<file path="src/rtl/icache_controller.sv">
// Direct-mapped instruction cache controller: 8 lines of 4 words. Hits cost no stall cycles.
// A miss stalls the CPU, reads a 128-bit block from memory and refills the line.
module icache_controller #(
    parameter int unsigned NUM_LINES = 8,
    parameter int unsigned ADDR_BITS = 10,
    parameter int unsigned CNT_WIDTH = 16
) (
    input  logic                   CLK,
    input  logic                   RESET,
    input  logic [31:0]            PC,
    output logic [31:0]            instruction,
    output logic                   busywait,
    output logic                   mem_read,
    output logic [ADDR_BITS-5:0]   mem_address,
    input  logic [127:0]           mem_readdata,
    input  logic                   mem_busywait,
    output logic [CNT_WIDTH-1:0]   miss_count
);

    localparam int unsigned IDX_W = $clog2(NUM_LINES);
    localparam int unsigned TAG_W = ADDR_BITS - 4 - IDX_W;
    localparam int unsigned MA_W  = ADDR_BITS - 4;

    typedef enum logic [1:0] {
        IDLE,
        MEM_READ,
        UPDATE
    } state_t;

    state_t                 state_q, state_d;
    logic [127:0]           data_q [NUM_LINES];
    logic [127:0]           data_d [NUM_LINES];
    logic [TAG_W-1:0]       tag_q [NUM_LINES];
    logic [TAG_W-1:0]       tag_d [NUM_LINES];
    logic [NUM_LINES-1:0]   valid_q, valid_d;
    logic [MA_W-1:0]        miss_addr_q, miss_addr_d;
    logic [127:0]           refill_q, refill_d;
    logic [CNT_WIDTH-1:0]   miss_count_q, miss_count_d;

    logic [1:0]             pc_off;
    logic [IDX_W-1:0]       pc_idx;
    logic [TAG_W-1:0]       pc_tag;
    logic [IDX_W-1:0]       miss_idx;
    logic [TAG_W-1:0]       miss_tag;
    logic [127:0]           line;
    logic                   hit;
    logic                   unused_pc;

    assign unused_pc = ^{PC[31:ADDR_BITS], PC[1:0]};

    assign pc_off   = PC[3:2];
    assign pc_idx   = PC[4 +: IDX_W];
    assign pc_tag   = PC[4 + IDX_W +: TAG_W];
    assign miss_idx = miss_addr_q[IDX_W-1:0];
    assign miss_tag = miss_addr_q[MA_W-1:IDX_W];

    assign line = data_q[pc_idx];
    assign hit  = valid_q[pc_idx] && (tag_q[pc_idx] == pc_tag);

    // The indexed word is presented whether or not the access hits.
    always_comb begin
        instruction = line[31:0];
        case (pc_off)
            2'd0: instruction = line[31:0];
            2'd1: instruction = line[63:32];
            2'd2: instruction = line[95:64];
            2'd3: instruction = line[127:96];
            default: instruction = line[31:0];
        endcase
    end

    always_comb begin
        state_d      = state_q;
        data_d       = data_q;
        tag_d        = tag_q;
        valid_d      = valid_q;
        miss_addr_d  = miss_addr_q;
        refill_d     = refill_q;
        miss_count_d = miss_count_q;
        busywait     = 1'b1;
        mem_read     = 1'b0;
        mem_address  = '0;

        case (state_q)
            IDLE: begin
                busywait = !hit;
                if (!hit) begin
                    miss_addr_d = {pc_tag, pc_idx};
                    state_d     = MEM_READ;
                    if (miss_count_q != '1) begin
                        miss_count_d = miss_count_q + CNT_WIDTH'(1);
                    end
                end
            end
            MEM_READ: begin
                mem_read    = 1'b1;
                mem_address = miss_addr_q;
                if (!mem_busywait) begin
                    refill_d = mem_readdata;
                    state_d  = UPDATE;
                end
            end
            UPDATE: begin
                data_d[miss_idx]  = refill_q;
                tag_d[miss_idx]   = miss_tag;
                valid_d[miss_idx] = 1'b1;
                state_d           = IDLE;
            end
            default: state_d = IDLE;
        endcase
    end

    always_ff @(posedge CLK or posedge RESET) begin
        if (RESET) begin
            state_q      <= IDLE;
            valid_q      <= '0;
            miss_addr_q  <= '0;
            refill_q     <= '0;
            miss_count_q <= '0;
            for (int unsigned i = 0; i < NUM_LINES; i++) begin
                data_q[i] <= '0;
                tag_q[i]  <= '0;
            end
        end else begin
            state_q      <= state_d;
            valid_q      <= valid_d;
            miss_addr_q  <= miss_addr_d;
            refill_q     <= refill_d;
            miss_count_q <= miss_count_d;
            for (int unsigned i = 0; i < NUM_LINES; i++) begin
                data_q[i] <= data_d[i];
                tag_q[i]  <= tag_d[i];
            end
        end
    end

    assign miss_count = miss_count_q;

endmodule

</file>
<file path="config.mk">
export PLATFORM = ihp-sg13g2
export DESIGN_NAME = icache_controller
export DESIGN_NICKNAME = d
export VERILOG_FILES = /design/src/rtl/icache_controller.sv
export SDC_FILE = /design/constraint.sdc
export NUM_CORES = 2
export LEC_CHECK = 0
export CAP_MARGIN = 15
export CORE_ASPECT_RATIO = 0.8
export CORE_MARGIN = 18
export CORE_UTILIZATION = 59
export DETAILED_ROUTE_END_ITERATION = 10
export DONT_BUFFER_PORTS = 1
export HOLD_SLACK_MARGIN = 0.15
export PLACE_DENSITY = 0.8
export SLEW_MARGIN = 15
export SYNTH_ARGS = -nofsm -noshare
export SYNTH_HDL_FRONTEND = slang
export SYNTH_SLANG_ARGS = --single-unit
</file>
<file path="constraint.sdc">
create_clock -name CLK -period 76 [get_ports CLK]
set_clock_uncertainty 0.2 [all_clocks]
set_input_delay 15.2 -clock CLK [delete_from_list [all_inputs] [get_ports CLK]]
set_output_delay 15.2 -clock CLK [all_outputs]
set_load 0.05 [all_outputs]
</file>
## After elaboration in Yosys (flattened, before gate mapping)

Index checks and enable logic that the tools add are counted.

- Add/sub/neg operators: 1
- Order comparisons: 6
- Equality and inequality tests: 9
- Muxes and demuxes: 23
- Bitwise gates (word level): 5
- Reductions and logical operators: 10

Operator list:

| kind | number |
|---|---|
| bitwise mux 1024 bit | 1 |
| binary-select mux 128 bit (select 3 bit) | 1 |
| demux 128 bit (select 3 bit) | 1 |
| two-way mux 128 bit | 3 |
| one-hot mux 32 bit (4 select lines) | 1 |
| bitwise mux 24 bit | 1 |
| adder 16 x 1 -> 16 bit (second input constant) | 1 |
| inequality test 16 bit (second input constant) | 1 |
| binary-select mux 3 bit (select 3 bit) | 1 |
| demux 3 bit (select 3 bit) | 1 |
| two-way mux 3 bit | 3 |
| >= comparator 4 bit (second input constant) | 2 |
| < comparator 3 x 4 -> 1 bit (second input constant) | 2 |
| inverter 3 -> 4 bit | 2 |
| OR 8 bit | 1 |
| == test 2 bit (second input constant) | 3 |
| two-way mux 6 bit | 1 |
| AND reduction 2 bit | 3 |
| == test 2 x 1 -> 1 bit (second input constant) | 2 |
| zero test 2 bit | 2 |
| < comparator 4 x 1 -> 1 bit (second input constant) | 1 |
| two-way mux 1 bit | 4 |
| two-way mux 2 bit | 2 |
| inequality test 2 bit (second input constant) | 2 |
| other kinds (9) | 12 |

- Register bits: 1,208
- Input bits: 163
- Output and inout port bits: 56

## Longest topological paths before layout

- Word-level depth: 8
- Depth in mapped cells: 10
- Mapped depth without buffers: 6

## Worst setup path before layout

OpenSTA, ideal clock, no wires.

- Path kind: in2out
- Start point: in PC[5]
- End point: out instruction[11]
- Arrival: 16,371 ps
- Required time: 60,600 ps
- Path slack: 44,229 ps
- Stages on the path: 6
- Buffers on the path: 3
- Cell sequence: buf_4 buf_4 buf_2 mux4_1 mux2_1 mux4_1

- Longest elaborated chain between the ends: 5

RTL lines:

| what | line | RTL |
|---|---|---|
| start, declared | 10 | `input logic [31:0] PC,` |
| inverter 3 -> 4 bit (not written as such) | 57 | `assign line = data_q[pc_idx];` |
| binary-select mux 128 bit (select 3 bit) | 57 |  |
| two-way mux 128 bit (not written as such) (2 in a row) | 57 |  |
| one-hot mux 32 bit (4 select lines) | 63 | `case (pc_off)` |
| end, declared | 11 | `output logic [31:0] instruction,` |

Every way passes these cells. The select of a mux whose other input is x is not followed.

## Final worst setup path

- Start point: in PC[6]
- End point: out instruction[22]

Same word-level chain as after synthesis.

==> results.md <==
Outcome:
- The flow ran to the end, but the final reports show violations.
- The final reports fail on fanout limit.

Placement:
- In this run the cell area measured after placement is 98,900 um2.
- The HPWL after detailed placement is 129 mm.
- At the end of routability-driven placement, the weighted congestion stood at 0.484.
- The count of buffers from port buffering is 0.

Timing:
- The worst pin sits at a relative slew slack of 0.682.
- The number of max-fanout violations in the final report is 1.
- Setup repair after global routing left no endpoint under its margin.
- The final max-slew violation count is 0.
- The summed negative setup slack over all endpoints is 0 ns.
- The worst path in the final design needs a cycle of 32.11 ns, including I/O delays and setup.
- Based on the critical path, the design can be clocked at up to 31.1 MHz.
- At the pin with the least slew margin, the transition time is 0.798 ns.
- The tightest hold path in the finished design has a slack of 0.123 ns.
- Setup violations remaining at the end of the flow were counted as 0.
- The number of hold-slack violations in the final timing report is 0.
- Of the available clock period, the critical path in the final layout requires 0.423.

Die:
- In this run the vertical extent of the chip is 402 um.
- Pin placement for this block handled 219 I/O pins.
- The die footprint is 199,000 um2.
- The total core area is 166,000 um2.
- The row count is 96.
- The initial utilization of the core area, before any placement, comes to 0.596.
- For this floorplan the total number of well-tap instances is 0.
- In this run the horizontal extent of the chip is 494 um.

Logic synthesis:
- The synthesized netlist cell count is 3,279.
- The number of synthesized register bits is 1,208.
- The share of the yosys chip area belonging to registers is 0.598.
- The cell type contributing the most total cell area after synthesis is sg13g2_dfrbpq_1.
- The mapped netlist covers 98,900 um2.
- Counting instances in the post-synthesis netlist gives the leading cell types as sg13g2_mux2_1, sg13g2_dfrbpq_1, sg13g2_mux4_1.
- The most used flip-flop cell after synthesis is sg13g2_dfrbpq_1.
- The dominant cell by count in the synthesized netlist is sg13g2_mux2_1.
- The per-instance average area after synthesis is 30.2 um2.
- The total nets after synthesis is 3,442.
- In this run, distinct cell masters in the synthesized netlist total 26.
- By area the synthesized netlist is led by sg13g2_dfrbpq_1, sg13g2_mux2_1, sg13g2_mux4_1.
- The share of the synthesized area in the top cell type is 0.598.
- The yosys synthesis warning count is 1.

Cells and area:
- The area growth from synthesis to layout is 24.0%.
- Once layout is complete, the utilization of the core stands at 0.739.
- The net count of the finished layout is 4,663.
- Of the cells placed in the final design, the portion with a size suffix greater than 1 is 0.0504.
- 0 antenna diodes ended up in the layout.
- The summed area of non-filler cells in the final layout is 123,000 um2.

Clock tree:
- The clock transition time at the flip-flop clock pins of the worst setup and hold paths is 0.02 ns.
- At the later pin of the worst-skew pair, clock insertion delay measures 0.42 ns.
- The clock passes through at most 4 buffers.
- The sink count of the clock tree is 1,208.
- The root buffer cell chosen for the clock tree is sg13g2_buf_16.
- The CTS H-tree depth is 5.
- The buffer count from post-CTS setup fixing is 0.
- The clock tree from TritonCTS is done.
- In this run, CTS created clock tree buffers numbering 200.

Global route:
- The initial antenna violation count was 2.
- For this run, global-route usage on Metal2 was measured as 0.348.
- Entering global routing, the biggest net connects 269 pins.
- The global router's overall resource usage is 0.133.
- For this run, global-route usage on Metal3 was measured as 0.199.
- In the global route stage, Metal4 resource usage came out at 0.00212.
- Summed over all layers, the global routing overflow is 0.
- The layer with the highest usage is Metal2.
- The first global-routing pass estimated 310 mm of wire.
- The via count of the first global-routing pass is 36,000.

Detailed routing:
- After detailed routing, the wire length on Metal2 is 123 mm.
- In the routed design, unresolved DRC markers number 0.
- In the routed layout, each cell is associated on average with a via count of 7.77.
- In this run, the number of DRC markers left after iteration 0 of detailed routing was 2,381.
- Wire segments on Metal4 add up to 8.31 mm in the final route.
- The routed wirelength normalized by instance count is 49.4 um.
- The Metal3 wire length is 90.8 mm.
- The final wirelength is 223 mm.
- The vias after detailed routing is 35,000.
- The residual antenna-violating net count after detailed routing is 0.
- The first detailed-routing pass took 5 iterations.

Power:
- For this design the ratio of total power to cell area is 21.1 nW/um2.
- For this design the static power due to leakage is 4.08 uW.
- VDD sags by at most 0.00209 V.

Worst setup path:
- The data required time at the worst endpoint is 60.60 ns.
- In this run the critical register-to-register path is launched from state_q[1].
- STA classifies the critical path endpoint as an output port.
- The endpoint identified for the worst register-to-register timing path is data_q[566].
- In this run the worst path has a maximum fanout of 268.
- STA puts the critical path data arrival time at 16.71 ns.
- The kind of critical path is in2out.
- The register-to-register setup slack is 72.48 ns.
- The nature of the critical path startpoint is an input port.
- Counting cells, the worst reg-to-reg path comes to 10.

Hold path:
- The worst hold endpoint is refill_q[20].
- The type of the worst min-delay path is reg2reg.
- In this run the most critical hold path is launched from refill_q[20].
- Counting instances, the worst hold path has a depth of 1.

Flow run:
- Across the run, the number of max-cap violations was 0.
[where the power goes]
part           switching (uW)  internal [uW]  total, uW
registers                 106           1220       1330
clock network             201            400        604
logic                     233            419        653
total                     540           2040       2590
[critical path, stage by stage]
cell and delay [ns]:
sg13g2_mux4_1 0.28, sg13g2_nand2_1 0.07, sg13g2_a21oi_1 0.25, sg13g2_a21oi_1 0.10, sg13g2_o21ai_1 0.58
[timing repair]
| item | in CTS | in global routing |
|---|---|---|
| hold endpoints to repair | 1105 | 149 |
| gates resized for setup | 0 | 0 |
| hold buffers | 727 | 149 |
[how the worst max path moves through the flow]
stage	endpoint	slack, ns	start
global placement	instruction[22]	43.59	PC[6]
floorplan	data_q[0]	40.18	RESET
CTS	instruction[22]	43.49	PC[6]
finish	instruction[22]	43.89	PC[6]
global route	instruction[10]	42.84	PC[6]
detailed placement	instruction[22]	43.49	PC[6]
[area by class of cell]
class / instances / area (um2)
clock buffers: 209 / 9480
fillers: 5180 / 43300
inverters: 7 / 38.1
multi-input cells: 1697 / 36000
flip-flops and latches: 1208 / 59200
repair buffers: 1386 / 18000
[stage by stage]
step	instances	power (uW)	setup slack, ns
2_1_floorplan	3279	1690	40.18
5_1_grt	4507	2660	42.84
6_report	4507	2590	43.89
3_5_place_dp	3422	1730	43.49
3_3_place_gp	3422	1700	43.59
4_1_cts	4358	2500	43.49
[kinds of logic (layout without fill, tap and decap cells)]
kind of cell | Yosys count | count (layout) | share of synthesized area
AND/OR/NAND/NOR | 88 | 88 | 0.00924
XOR/XNOR | 15 | 15 | 0.00220
AO/OA/AOI/OAI | 16 | 16 | 0.00147
multiplexers | 1578 | 1578 | 0.351
buffers and inverters | 374 | 1602 | 0.0379
flip-flops | 1208 | 1208 | 0.598
[layout by cell type, fill, tap and decap left out, types with 9 or more instances in the layout]
cell	synthesis	routed
sg13g2_buf_1	148	510
sg13g2_buf_16	4	209
sg13g2_dfrbpq_1	1208	1208
sg13g2_dlygate4sd3_1	0	876
sg13g2_mux2_1	1272	1272
sg13g2_mux4_1	306	306
sg13g2_nand2_1	21	21
sg13g2_nor2_1	11	11
sg13g2_nor3_2	9	9
sg13g2_o21ai_1	9	9
sg13g2_or2_1	10	10
[state kept, by name, summed over array words and instances (netlist names)]
register / cells
refill_q: 128
tag_q: 24
miss_addr_q: 6
miss_count: 16
valid_q: 8
state_q: 2
data_q: 1024
[metal layers]
layer	vias up	part of all wire
Metal5	-	0.0011
Metal4	20	0.037
Metal3	1062	0.41
Metal2	18000	0.55
Metal1	15900	-
(Power assumes the default switching activity.)
